[src/rtl/mux_sw_alloc.sv]
// rtl/mux_sw_alloc.sv - round-robin switch allocator with packet lock and credit gating for a 2:1 router mux
module mux_sw_alloc #(
    parameter int               TYPEW     = 2,
    parameter logic [TYPEW-1:0] TYPE_HEAD = 2'b01,
    parameter logic [TYPEW-1:0] TYPE_DATA = 2'b10,
    parameter logic [TYPEW-1:0] TYPE_TAIL = 2'b11,
    parameter int               CREDITS   = 4,
    parameter int               CNTW      = 3
) (
    input  logic             clk,
    input  logic             rst,
    input  logic             ivalid_0,
    input  logic [TYPEW-1:0] itype_0,
    input  logic             ivalid_1,
    input  logic [TYPEW-1:0] itype_1,
    input  logic             credit_in,
    output logic [1:0]       sel,
    output logic             iready_0,
    output logic             iready_1,
    output logic             ovalid_g,
    output logic [CNTW-1:0]  credits,
    output logic             busy,
    output logic             cred_err
);

    typedef enum logic {
        S_IDLE = 1'b0,
        S_LOCK = 1'b1
    } state_t;

    localparam logic [CNTW-1:0] FULL = CNTW'(CREDITS);

    state_t          r_state;
    logic [1:0]      r_sel;
    logic            r_ptr;
    logic [CNTW-1:0] r_credits;
    logic            r_cred_err;

    logic             w_req0;
    logic             w_req1;
    logic             w_win;
    logic             w_cred_ok;
    logic             w_lock;
    logic             w_xfer0;
    logic             w_xfer1;
    logic             w_xfer;
    logic [TYPEW-1:0] w_gtype;

    assign w_req0    = ivalid_0 && (itype_0 == TYPE_HEAD);
    assign w_req1    = ivalid_1 && (itype_1 == TYPE_HEAD);
    assign w_win     = (w_req0 && w_req1) ? r_ptr : w_req1;
    assign w_cred_ok = (r_credits != '0);
    assign w_lock    = (r_state == S_LOCK);

    // No credit bypass: a returning credit only becomes usable next cycle.
    assign w_xfer0 = w_lock && r_sel[0] && ivalid_0 && w_cred_ok;
    assign w_xfer1 = w_lock && r_sel[1] && ivalid_1 && w_cred_ok;
    assign w_xfer  = w_xfer0 || w_xfer1;
    assign w_gtype = r_sel[1] ? itype_1 : itype_0;

    assign sel      = r_sel;
    assign iready_0 = w_xfer0;
    assign iready_1 = w_xfer1;
    assign ovalid_g = w_xfer;
    assign credits  = r_credits;
    assign busy     = w_lock;
    assign cred_err = r_cred_err;

    always_ff @(posedge clk or posedge rst) begin
        if (rst) begin
            r_state    <= S_IDLE;
            r_sel      <= 2'b00;
            r_ptr      <= 1'b0;
            r_credits  <= FULL;
            r_cred_err <= 1'b0;
        end else begin
            case (r_state)
                S_IDLE: begin
                    if ((w_req0 || w_req1) && w_cred_ok) begin
                        r_state <= S_LOCK;
                        r_sel   <= w_win ? 2'b10 : 2'b01;
                    end
                end
                S_LOCK: begin
                    if (w_xfer) begin
                        case (w_gtype)
                            TYPE_TAIL: begin
                                r_state <= S_IDLE;
                                r_sel   <= 2'b00;
                                r_ptr   <= ~r_sel[1];
                            end
                            TYPE_HEAD, TYPE_DATA: r_state <= S_LOCK;
                            default:              r_state <= S_LOCK;
                        endcase
                    end
                end
                default: begin
                    r_state <= S_IDLE;
                    r_sel   <= 2'b00;
                end
            endcase

            case ({w_xfer, credit_in})
                2'b10: r_credits <= r_credits - 1'b1;
                2'b01: begin
                    if (r_credits == FULL) begin
                        r_cred_err <= 1'b1;
                    end else begin
                        r_credits <= r_credits + 1'b1;
                    end
                end
                default: r_credits <= r_credits;
            endcase
        end
    end

endmodule

[config.mk]
export PLATFORM = ihp-sg13g2
export DESIGN_NAME = mux_sw_alloc
export DESIGN_NICKNAME = d
export VERILOG_FILES = /design/src/rtl/mux_sw_alloc.sv
export SDC_FILE = /design/constraint.sdc
export NUM_CORES = 1
export LEC_CHECK = 0
export BUFFER_PORTS_ARGS = -buffer_cell sg13g2_buf_2
export CAP_MARGIN = 20
export CELL_PAD_IN_SITES_DETAIL_PLACEMENT = 1
export CELL_PAD_IN_SITES_GLOBAL_PLACEMENT = 2
export CORE_AREA = 25 25 88 91
export CTS_BUF_LIST = sg13g2_buf_8
export CTS_CLUSTER_DIAMETER = 120
export CTS_CLUSTER_SIZE = 6
export DETAILED_ROUTE_END_ITERATION = 7
export DIE_AREA = 0 0 113 116
export GPL_TIMING_DRIVEN = 0
export PLACE_DENSITY = 0.73
export SYNTH_ARGS = -nofsm -noshare
export SYNTH_HDL_FRONTEND = slang
export SYNTH_SLANG_ARGS = --single-unit
[constraint.sdc]
create_clock -name clk -period 1 [get_ports clk]
set_input_delay 0.1 -clock clk [delete_from_list [all_inputs] [get_ports clk]]
set_output_delay 0.1 -clock clk [all_outputs]
set_load 0.02 [all_outputs]
[ihp-sg13g2_excerpts/config.mk]
# Excerpt of ihp-sg13g2/config.mk
# A value set with ?= is a default, which the design's own settings replace.
export DONT_USE_CELLS += \
sg13g2_lgcp_1 \
sg13g2_sighold \
sg13g2_slgcp_1 \
sg13g2_dfrbp_2
export MIN_ROUTING_LAYER    ?= Metal2
export MAX_ROUTING_LAYER    ?= Metal5
[ihp-sg13g2_excerpts/tech.lef]
# Excerpt of ihp-sg13g2/lef/sg13g2_tech.lef
LAYER Metal1
  TYPE ROUTING ;
  DIRECTION HORIZONTAL ;
  PITCH 0.42 ;
  WIDTH 0.16 ;
END Metal1
LAYER Metal2
  TYPE ROUTING ;
  DIRECTION VERTICAL ;
  PITCH 0.48 ;
  WIDTH 0.20 ;
END Metal2
LAYER Metal3
  TYPE ROUTING ;
  DIRECTION HORIZONTAL ;
  PITCH 0.42 ;
  WIDTH 0.20 ;
END Metal3
LAYER Metal4
  TYPE ROUTING ;
  DIRECTION VERTICAL ;
  PITCH 0.48 ;
  WIDTH 0.20 ;
END Metal4
LAYER Metal5
  TYPE ROUTING ;
  DIRECTION HORIZONTAL ;
  PITCH 0.42 ;
  WIDTH 0.20 ;
END Metal5
# Excerpt of ihp-sg13g2/lef/sg13g2_stdcell.lef
SITE CoreSite
  CLASS CORE ;
  SIZE 0.48 BY 3.78 ;
END CoreSite
[ihp-sg13g2_excerpts/setRC.tcl]
# Excerpt of ihp-sg13g2/setRC.tcl
# Resistance in kohm and capacitance in pF, per um of wire. Final timing uses extracted values instead.
set_layer_rc -layer Metal2 -resistance 2.53519E-03 -capacitance 1.69121E-04
set_layer_rc -layer Metal3 -resistance 1.54329E-03 -capacitance 1.82832E-04
set_layer_rc -layer Metal4 -resistance 6.31424E-04 -capacitance 1.66454E-04
set_layer_rc -layer Metal5 -resistance 6.84051E-04 -capacitance 8.57431E-05
set_wire_rc -signal -resistance 2.07259E-03 -capacitance 1.73072E-04
set_wire_rc -clock -resistance 2.48603E-03 -capacitance 1.44812E-04
[ihp-sg13g2_excerpts/cells.lib]
/* Parts of the Liberty data used for synthesis and timing (excerpt, values as in the source).
   Cells: for some kinds of gate, the type with the most instances after synthesis (run 1). Some
   cells of the worst setup path after synthesis (run 1) are included. Delay tables are given for
   some arcs of that path, cut to the rows and columns near its slews and loads. Of an arc's
   conditions, only those that set its delay on the path are kept. The other tables are samples, cut
   to their first index points. Everything else is left out. */
/* ihp-sg13g2/lib/sg13g2_stdcell_typ_1p20V_25C.lib */
library (sg13g2_stdcell_typ_1p20V_25C) {
  delay_model : table_lookup;
  capacitive_load_unit (1,pf);
  leakage_power_unit : "1pW";
  time_unit : "1ns";
  voltage_unit : "1V";
  input_threshold_pct_fall : 50;
  input_threshold_pct_rise : 50;
  nom_temperature : 25;
  nom_voltage : 1.2;
  output_threshold_pct_fall : 50;
  output_threshold_pct_rise : 50;
  slew_lower_threshold_pct_fall : 20;
  slew_lower_threshold_pct_rise : 20;
  slew_upper_threshold_pct_fall : 80;
  slew_upper_threshold_pct_rise : 80;
  operating_conditions (sg13g2_stdcell_typ_1p20V_25C) {
    process : 1;
    temperature : 25;
    voltage : 1.2;
  }
  lu_table_template (TIMING_DELAY_7x7ds1) {
    variable_1 : input_net_transition;
    variable_2 : total_output_net_capacitance;
  }
  power_lut_template (passive_POWER_7x1ds1) {
    variable_1 : input_transition_time;
  }
  cell (sg13g2_a221oi_1) {
    area : 14.5152;
    pin (Y) {
      direction : "output";
      function : "!((A1*A2)+(B1*B2)+C1)";
      timing () {
        related_pin : "A1";
        timing_sense : negative_unate;
        timing_type : combinational;
        when : "(A2 * B1 * !B2 * !C1)";
        cell_rise (TIMING_DELAY_7x7ds1) {
          index_1 ("0.0186, 0.0966");
          index_2 ("0.0234, 0.039");
          values ( \
            "0.30735, 0.444921", \
            "0.3378, 0.475713" \
          );
        }
      }
    }
    pin (A1) {
      direction : "input";
      capacitance : 0.00296655;
    }
    pin (A2) {
      direction : "input";
      capacitance : 0.00300247;
    }
    pin (B1) {
      direction : "input";
      capacitance : 0.00292453;
    }
    pin (B2) {
      direction : "input";
      capacitance : 0.00302059;
    }
    pin (C1) {
      direction : "input";
      capacitance : 0.0028559;
    }
  }
  cell (sg13g2_dfrbpq_1) {
    area : 48.9888;
    cell_leakage_power : 510.516;
    pin (Q) {
      direction : "output";
      function : "IQ";
      timing () {
        related_pin : "CLK";
        timing_sense : non_unate;
        timing_type : rising_edge;
        cell_rise (TIMING_DELAY_7x7ds1) {
          index_1 ("0.0186, 0.0966");
          index_2 ("0.0234, 0.039, 0.0648");
          values ( \
            "0.221556, 0.264872, 0.336742", \
            "0.259702, 0.303134, 0.374646" \
          );
        }
      }
    }
    pin (CLK) {
      direction : "input";
      capacitance : 0.00276968;
      internal_power () {
        rise_power (passive_POWER_7x1ds1) {
          index_1 ("0.0186, 0.0966, 0.174");
          values ( \
            "0.0110468, 0.0106605, 0.0106869" \
          );
        }
      }
    }
    pin (D) {
      direction : "input";
      capacitance : 0.00141962;
    }
    pin (RESET_B) {
      direction : "input";
      capacitance : 0.00508666;
    }
    ff (IQ,IQN) {
      clear : "RESET_B'";
      clocked_on : "CLK";
      next_state : "D";
    }
  }
  cell (sg13g2_inv_1) {
    area : 5.4432;
    cell_leakage_power : 63.0032;
    pin (Y) {
      direction : "output";
      function : "!(A)";
    }
    pin (A) {
      direction : "input";
      capacitance : 0.00286745;
    }
  }
  cell (sg13g2_mux2_1) {
    area : 18.144;
    pin (X) {
      direction : "output";
      function : "(!S*A0)+(S*A1)";
      timing () {
        related_pin : "S";
        timing_sense : negative_unate;
        timing_type : combinational;
        when : "(A0 * !A1)";
        cell_rise (TIMING_DELAY_7x7ds1) {
          index_1 ("0.0966, 0.174, 0.3294");
          index_2 ("0.001, 0.0234");
          values ( \
            "0.148863, 0.218209", \
            "0.169573, 0.238893", \
            "0.198968, 0.268352" \
          );
        }
      }
    }
    pin (A0) {
      direction : "input";
      capacitance : 0.00278055;
    }
    pin (A1) {
      direction : "input";
      capacitance : 0.00288461;
    }
    pin (S) {
      direction : "input";
      capacitance : 0.00505031;
    }
  }
  cell (sg13g2_nand2_2) {
    area : 10.8864;
    pin (Y) {
      direction : "output";
      function : "!(A*B)";
      timing () {
        related_pin : "A";
        timing_sense : negative_unate;
        timing_type : combinational;
        cell_fall (TIMING_DELAY_7x7ds1) {
          index_1 ("0.174, 0.3294, 0.6408");
          index_2 ("0.001, 0.0468");
          values ( \
            "0.0604594, 0.205843", \
            "0.0763355, 0.262417", \
            "0.099341, 0.346731" \
          );
        }
      }
    }
    pin (A) {
      direction : "input";
      capacitance : 0.00559162;
    }
    pin (B) {
      direction : "input";
      capacitance : 0.00571313;
    }
  }
  cell (sg13g2_o21ai_1) {
    area : 9.072;
    cell_leakage_power : 126.64;
    pin (Y) {
      direction : "output";
      function : "!((A1+A2)*B1)";
    }
    pin (A1) {
      direction : "input";
      capacitance : 0.00337155;
    }
    pin (A2) {
      direction : "input";
      capacitance : 0.0033406;
    }
    pin (B1) {
      direction : "input";
      capacitance : 0.00320963;
    }
  }
}
# Yosys cells after proc, flatten, opt, wreduce, memory -nomap -nowiden
# Cells that the tools add are included.
# totals
ff_bits	8
latch_bits	0
ram_bits	0
romBits	0
inputBits	9
out_inout_bits	10
word_cells	50
mem_count	0
# classes
n_addsub	2
mul	0
n_div	0
magnitude_cmp	0
n_eq_ne	10
shifts	0
n_mux	13
bitwise	2
reduce_logical	18
# op_table
cell	n
1-bit logical AND	10
2-bit two-way mux	5
2-bit by 1-bit equality test with 1-bit output, second input constant	3
3-bit one-hot mux with 2 select lines	1
3-bit AND reduction	2
2-bit equality test, second input constant	2
1-bit two-way mux	4
2-bit by 1-bit != test with 1-bit output, second input constant	2
2-bit != test, second input constant	2
2-bit one-hot mux with 2 select lines	1
2-bit AND reduction	2
3-bit by 1-bit adder with 3-bit output, second input constant	1
3-bit equality test, second input constant	1
3-bit two-way mux	1
3-bit nonzero test	1
3-bit by 1-bit subtractor with 3-bit output, second input constant	1
1-bit logical OR	2
1-bit NOT	2
1-bit one-hot mux with 2 select lines	1
2-bit nonzero test	1

# Depth between registers and ports, before layout
# Gate-level depths: netlist (run 1).
# logic_depth
ltp_word	7
depth_mapped	4
mapped_depth_nobuf	4

# Worst setup path after synthesis (run 1)
# No wires, ideal clock.
# synth_timing
path_kind	register to register
from	register r_credits[0], in the netlist credits[0]
to	register r_ptr
setup_time_ns	0.118
arrival_ns	1.036
required_ns	0.882
slack_ns	-0.154
path_stages_with_launch	5
path_buffers	0
period_less_slack_ns	1.154
cell_sequence	dfrbpq_1 -> inv_1 -> a221oi_1 -> nand2_2 -> mux2_1
# synth_between
elab_chain_len	4
word_cells_on_any_way	5
# synth_lines
item	line_no	text
start, declared	36	logic [CNTW-1:0] r_credits;
start signal, assigned	104	2'b10: r_credits <= r_credits - 1'b1;
start signal, assigned	109	r_credits <= r_credits + 1'b1;
start signal, assigned	112	default: r_credits <= r_credits;
3-bit nonzero test *	52	assign w_cred_ok = (r_credits != '0);
1-bit logical AND (on tied branches)	56, 57	
1-bit logical OR *	58	assign w_xfer = w_xfer0 || w_xfer1;
via ovalid_g	20	output logic ovalid_g,
3-bit AND reduction (no line) *	-	
end signal, assigned	90	r_ptr <= ~r_sel[1];
end, declared	35	logic r_ptr;
# Mark *: on every way through the listed nets, which the timed path passes. The rest lies on a longest branch.
# A chain may end at the register's enable or synchronous reset.

# Worst setup path in the final report (run 1)
# layout_timing
from	register r_credits[2], in the netlist credits[2]
to	output port iready_1
# layout_between
elab_chain_len	2
# layout_lines
item	line_no	text
3-bit nonzero test	52	
1-bit logical AND	57	assign w_xfer1 = w_lock && r_sel[1] && ivalid_1 && w_cred_ok;
end, declared	19	output logic iready_1,
# No other way between the ends.

# Cells and area after synthesis (run 1), for the excerpt's cell types
# synth_cells_by_type
cell	n	total_area_um2
o21ai_1	9	81.6
dfrbpq_1	8	391.9
inv_1	7	38.1
mux2_1	3	54.4
a221oi_1	2	29.0
nand2_2	1	10.9
types not in the excerpt (17)	33	339.3
total	63	945.3

# Slew, load and delay along the worst setup path after synthesis (run 1)
# No wires, ideal clock.
# synth_launch
path_kind	register to register
launch_clk_at_ns	0.0000
# synth_path_arcs
cell	arc	edges	in_slew_ns	fanout	output_load_pF	cell_delay_ns
dfrbpq_1	CLK to Q	rise to rise	0.0000	7	0.0398	0.2581
inv_1	A to Y	rise to fall	0.1690	6	0.0175	0.1233
a221oi_1	A1 to Y	fall to rise	0.0885	3	0.0284	0.3788
nand2_2	A to Y	rise to fall	0.4166	3	0.0105	0.1249
mux2_1	S to X	fall to rise	0.1002	1	0.0014	0.1511
# synth_capture
arrival_ns	1.0362
required_ns	0.8822
slack_ns	-0.1540

==> flow_metrics.py, run 1 <==
metrics = {
    "timing": {
        "drv_fanout": 0,
        "worst_clock_skew_ns": 0.0004769,
        "finalCriticalPeriod_ns": 0.9397,
        "worst_slew_pin_slew_ns": 0.2681,
        "max_slew_margin_pct": 89.31,
        "fin_hold_ws_ns": 0.2826,
        "setup_viol": 0,
        "rsz0062_at_grt": "yes",
        "finalCritPeriodShare_pct": 93.97,
        "hold_violations": 0,
        "drv_slew": 0,
        "timing.fmax_ghz": 1.064,
    },
    "synthesis": {
        "ys_seq_area_share_pct": 41.46,
        "yosys_register_bits": 8,
        "netlist_instances": 63,
        "synth.avg_cell_area_um2": 15.00,
        "yosysWarnings": 1,
        "synthFlopType": "dfrbpq_1",
        "synth_area_leaders": "dfrbpq_1 (41%), o21ai_1 (8.6%), mux2_1 (5.8%), nand3b_1 (5.4%), nor2_1 (4.6%)",
        "synth_top_area_share_pct": 41.46,
        "synth.distinct_cells": 23,
        "syn_nets": 72,
        "synth_largest_area_cell": "dfrbpq_1",
        "synth_area_um2": 945.3,
    },
    "route": {
        "wl_per_cell_um": 26.14,
        "totalWireLength_um": 2405,
        "drt_iter0_drc": 37,
        "first_pass_iters": 4,
        "num_vias": 526,
        "highest_layer": "Metal4",
        "metal3_length_um": 1155,
        "wl_metal2_um": 1239,
        "drcViolationCount": 0,
        "drtAntennaViolNets": 0,
        "vias_per_cell": 5.717,
        "wl_metal4_um": 10,
    },
    "final_layout": {
        "fillers": 303,
        "multi_input_area_um2": 518.9,
        "regArea_um2": 401.0,
        "nets": 102,
        "fin_area_um2": 1259,
        "syn_to_final_growth_pct": 33.21,
        "antennaDiodeCount": 0,
        "drive_above_1_share_pct": 38.04,
    },
    "worst_hold_path": {
        "hold_path.class": "in -> reg",
        "hp-start": "credit_in",
    },
    "worst_setup_path": {
        "slowest_stage": "dfrbpq_2",
        "reg2reg_from": "sel[1]",
        "critical_path.cell_chain": "nor2b_2 > and2_1 > nand2b_1 > nor2_1 > buf_2",
        "critical-path-max-stage-delay_ns": 0.22,
        "endpoint_kind": "output port",
        "cp_num_buf_inv": 1,
        "worstPathArrival_ns": 0.84,
        "crit_start": "credits[2]",
        "cp.required_ns": 0.90,
        "path_class": "reg -> out",
        "start_kind": "register",
        "crit_family": "simple AND/OR/NAND/NOR gates",
        "cp_max_fo": 7,
    },
    "global_routing": {
        "grt_pass1_wl_um": 3614,
        "track_usage_pct": 2.599,
        "grt_pass1_vias": 540,
        "antenna_found_initial": 0,
        "grt-ovfl-total": 0,
        "grt_start_max_net_pins": 9,
    },
    "clock_tree": {
        "clk_pin_slew_worst_paths_ns": 0.02,
        "root_buffer": "buf_8",
        "worstSkewPairLatency_ns": 0.12,
        "cts_buffer_depth": 2,
        "cts_tree": "done",
        "numClockSinks": 8,
        "h-tree-depth": 1,
        "hold_buffers": 0,
        "numCtsBuffers": 3,
    },
    "place": {
        "gp_congestion": 0.4967,
        "placed_cell_area_um2": 1127,
        "port_buffers": 18,
        "dpl.hpwl_um": 1873,
    },
    "pwr": {
        "p_leak_nw": 170.2,
        "pwr-share-comb_pct": 38.9,
        "irDropWorstVdd_mv": 3.690,
        "p_int_mw": 1.218,
        "swShare_pct": 33.08,
        "seqPwrFrac_pct": 44.2,
        "p_switching_mw": 0.6019,
        "clkPwrFrac_pct": 17.0,
        "p_per_area_nw_per_um2": 1445,
    },
    "floorplan": {
        "tap_cells": 0,
        "floorplan.initialDensity_pct": 23.57,
        "num_io_pins": 19,
        "dieArea_um2": 13110,
        "die_h_um": 116,
        "rows": 17,
        "die_x_um": 113,
        "coreArea_um2": 4010,
    },
    "run_status": {
        "status": "finished, final reports clean",
    },
    "run": {
        "drv_cap": 0,
    },
}
## routing by layer
| metal | vias up | GRT usage (%) |
|---|---|---|
| Metal1 | 288 | - |
| Metal5 | - | 0 |
| Metal2 | 235 | 6.083 |
| Metal3 | 3 | 4.451 |
| Metal4 | 0 | 0 |
## repair_timing
item                                    in CTS  in global routing
gates resized for setup                      0                  1
setup buffers                                1                  6
pin swaps                                    1                  3
endpoints found under the setup margin       4                 10
## through the flow
stage	power (mW)	TNS [ns]	instances	setup WS [ns]	util [%]
3_5_place_dp	1.470	-0.2137	81	-0.07479	28.10
5_1_grt	1.952	-0.07244	92	-0.03047	31.40
2_1_floorplan	1.213	-0.1395	63	-0.04897	-
6_report	1.820	0	92	0.06025	31.40
3_3_place_gp	1.460	-0.1151	81	-0.05245	28.10
4_1_cts	1.791	0	86	0.001139	30.23
## tightest hold or removal path, delay by kind of cell
kind | cells | cell delay, ns
AOI/OAI and AO/OA | 2 | 0.18
buffers and inverters | 1 | 0.09
## state kept, by name (all words and copies together), names as in the netlist
signal / count
busy: 1
r_ptr: 1
sel: 2
credits: 3
cred_err: 1
## cell usage in the layout, fill, tap and decap left out, types with 2 or more instances in the layout
cell type / instances
a21o_1: 3
a221oi_1: 2
buf_1: 5
buf_2: 20
buf_8: 3
dfrbpq_1: 3
dfrbpq_2: 5
inv_1: 6
mux2_1: 3
nand2_1: 3
nand2_2: 2
nand2b_1: 2
nand3_1: 2
nand3b_1: 4
nor2_1: 6
nor4_1: 2
o21ai_1: 9
## power by group through the flow
stage               Sequential, mW  Combinational, mW  Clock, mW
CTS                          0.806              0.672      0.313
detailed placement           0.806              0.664          0
finish                       0.804              0.707      0.309
floorplan                    0.822              0.391          0
global route                 0.829              0.791      0.332
global placement             0.806              0.654          0
## cells by family after synthesis
| kind of cell | Yosys count | share of synthesized area (%) |
|---|---|---|
| AOI/OAI and AO/OA | 16 | 17.85 |
| and+or+nand+nor | 28 | 29.37 |
| muxes | 3 | 5.758 |
| buffers and inverters | 7 | 4.031 |
| DFF | 8 | 41.46 |
| xor gates and xnor gates | 1 | 1.536 |
## cell usage after synthesis (2+ instances only)
master	number
a221oi_1	2
nand2b_1	2
mux2_1	3
nand3_1	2
nand2_1	4
nand3b_1	4
o21ai_1	9
nor2_1	6
a21o_1	3
dfrbpq_1	8
inv_1	7
nor4_1	2
## area by class of cell
| class | instances | area share [%] |
|---|---|---|
| clock buffers | 3 | 5.620 |
| clock inverters | 1 | 0.4323 |
| inverters | 7 | 3.602 |
| multi-input cells | 48 | 41.21 |
| flip-flops and latches | 8 | 31.84 |
| repair buffers | 25 | 17.29 |
## path summary, 6_finish.rpt
path / cells after the start / endpoint / slack [ns]
setup reg to reg: 5 / credits[1] / 0.06
setup / recovery: 5 / iready_1 / 0.06
min in group asynchronous: 2 / sel[1] / 0.35
hold reg to reg: 1 / cred_err / 0.31
max in group asynchronous: 2 / cred_err / 0.62
hold / removal: 3 / credits[0] / 0.28
Note: power is estimated with default switching activity, not from simulation.
==> inputs of run 2 (changes only) <==
clock period = 0.9 ns   (was 1 ns; I/O delays follow)
==> flow_metrics.py, run 2 (synthesized netlist as in run 1, its figures left out) <==
metrics = {
    "run_status": {
        "status": "finished, violations left",
        "violations": "negative setup slack",
    },
    "route": {
        "wl_metal2_um": 1323,
        "vias_per_cell": 5.860,
        "drtAntennaViolNets": 0,
        "drt_iter0_drc": 65,
        "totalWireLength_um": 2607,
        "first_pass_iters": 4,
        "wl_metal4_um": 18,
        "drcViolationCount": 0,
        "wl_per_cell_um": 26.07,
        "num_vias": 586,
        "metal3_length_um": 1264,
    },
    "clock_tree": {
        "cts_tree": "done",
        "h-tree-depth": 1,
        "root_buffer": "buf_8",
        "numCtsBuffers": 3,
        "numClockSinks": 8,
        "worstSkewPairLatency_ns": 0.12,
        "cts_buffer_depth": 2,
        "clk_pin_slew_worst_paths_ns": 0.02,
        "hold_buffers": 0,
    },
    "worst_setup_path": {
        "cp_num_buf_inv": 2,
        "critical_path.cell_chain": "a22oi_1 > buf_1 > buf_2 > or4_2 > a21oi_2 > nand3b_1",
        "critical-path-max-stage-delay_ns": 0.21,
        "path_class": "reg -> reg",
        "worstPathArrival_ns": 0.95,
        "slowest_stage": "or4_2",
        "endpoint_kind": "register",
        "cp_max_fo": 4,
        "crit_family": "simple AND/OR/NAND/NOR gates",
        "start_kind": "register",
        "cp.required_ns": 0.90,
    },
    "final_layout": {
        "nets": 110,
        "largest_register_ffs": 3,
        "final_common_cell": "buf_2",
        "drive_above_1_share_pct": 40.00,
        "syn_to_final_growth_pct": 42.42,
        "fin_area_um2": 1346,
        "fillers": 319,
        "mostFrequentLayoutCells": "buf_2 (21), buf_1 (11), o21ai_1 (9)",
        "antennaDiodeCount": 0,
    },
    "global_routing": {
        "grt_pass1_wl_um": 3974,
        "grt_start_max_net_pins": 9,
        "track_usage_pct": 2.787,
        "grt_pass1_vias": 594,
        "antenna_found_initial": 0,
        "grt-ovfl-total": 0,
    },
    "run": {
        "drv_cap": 0,
    },
    "place": {
        "port_buffers": 18,
        "dpl.hpwl_um": 1842,
        "placed_cell_area_um2": 1127,
        "gp_congestion": 0.4987,
    },
    "worst_hold_path": {
        "hold_path.class": "in -> reg",
    },
    "floorplan": {
        "die_h_um": 116,
        "tap_cells": 0,
        "dieArea_um2": 13110,
        "rows": 17,
        "die_x_um": 113,
        "floorplan.initialDensity_pct": 23.57,
        "num_io_pins": 19,
        "coreArea_um2": 4010,
    },
    "timing": {
        "hold_violations": 0,
        "drv_fanout": 0,
        "timing.fmax_ghz": 1.051,
        "finalCriticalPeriod_ns": 0.9515,
        "fin_hold_ws_ns": 0.2713,
        "worst_clock_skew_ns": 0.0009940,
        "setup_slack_ns": -0.05151,
        "setup_viol": 3,
        "max_slew_margin_pct": 88.87,
        "drv_slew": 0,
        "worst_slew_pin_slew_ns": 0.2792,
        "rsz0062_at_grt": "yes",
        "finalCritPeriodShare_pct": 105.7,
    },
    "pwr": {
        "p_per_area_nw_per_um2": 1600,
        "irDropWorstVdd_mv": 7.021,
        "p_leak_nw": 161.4,
    },
}
run 2: layout make-up:
| type | count | area, um2 | share of cell area, % |
|---|---|---|---|
| clock buffers | 3 | 70.76 | 5.256 |
| multi-input cells | 48 | 528.0 | 39.22 |
| flip-flops and latches | 8 | 402.8 | 29.92 |
| clock inverters | 1 | 5.443 | 0.4043 |
| repair buffers | 33 | 293.9 | 21.83 |
| inverters | 7 | 45.36 | 3.369 |
run 2: path summary, 6_finish.rpt:
check,startpoint,depth (start not counted),slack (ns),endpoint
min,credit_in,3,0.27,credits[0]
min reg2reg,cred_err,1,0.31,cred_err
max reg2reg,sel[1],6,-0.05,credits[2]
max,sel[1],6,-0.05,credits[2]
min in group asynchronous,rst,2,0.35,sel[1]
max in group asynchronous,rst,2,0.53,cred_err
run 2: report_power, final:
group	internal (mW)	switching (mW)
Combinational	0.466	0.506
Sequential	0.729	0.111
Clock	0.248	0.0941
Total	1.44	0.711
run 2: timing repair:
item                                    CTS  global route
gates cloned                              0             0
resized for setup                         2             3
pin swaps                                 5             8
endpoints found under the setup margin   11            11
setup buffers                            10             5
hold endpoints to repair                  0             0
run 2: per-layer routing:
metal | vias to the layer above | global-route usage [%] | part of all wire [%]
Metal1 | 304 | - | -
Metal2 | 270 | 6.224 | 51
Metal3 | 12 | 5.011 | 48
Metal4 | 0 | 0 | 0.69
Metal5 | - | 0 | 0
run 2: worst min-delay path, stage by stage:
cell and delay [ns]:
buf_2 0.09, o21ai_1 0.12, o21ai_1 0.06
run 2: through the flow:
stage,power (mW),TNS (ns),setup slack [ns],cells,utilization (%)
2_1_floorplan,1.348,-0.5982,-0.1486,63,-
3_3_place_gp,1.621,-0.6761,-0.1844,81,28.10
3_5_place_dp,1.625,-0.6226,-0.1604,81,28.10
4_1_cts,2.078,-0.03407,-0.01586,95,32.17
5_1_grt,2.298,-0.5762,-0.1118,100,33.57
6_report,2.155,-0.09350,-0.05151,100,33.57
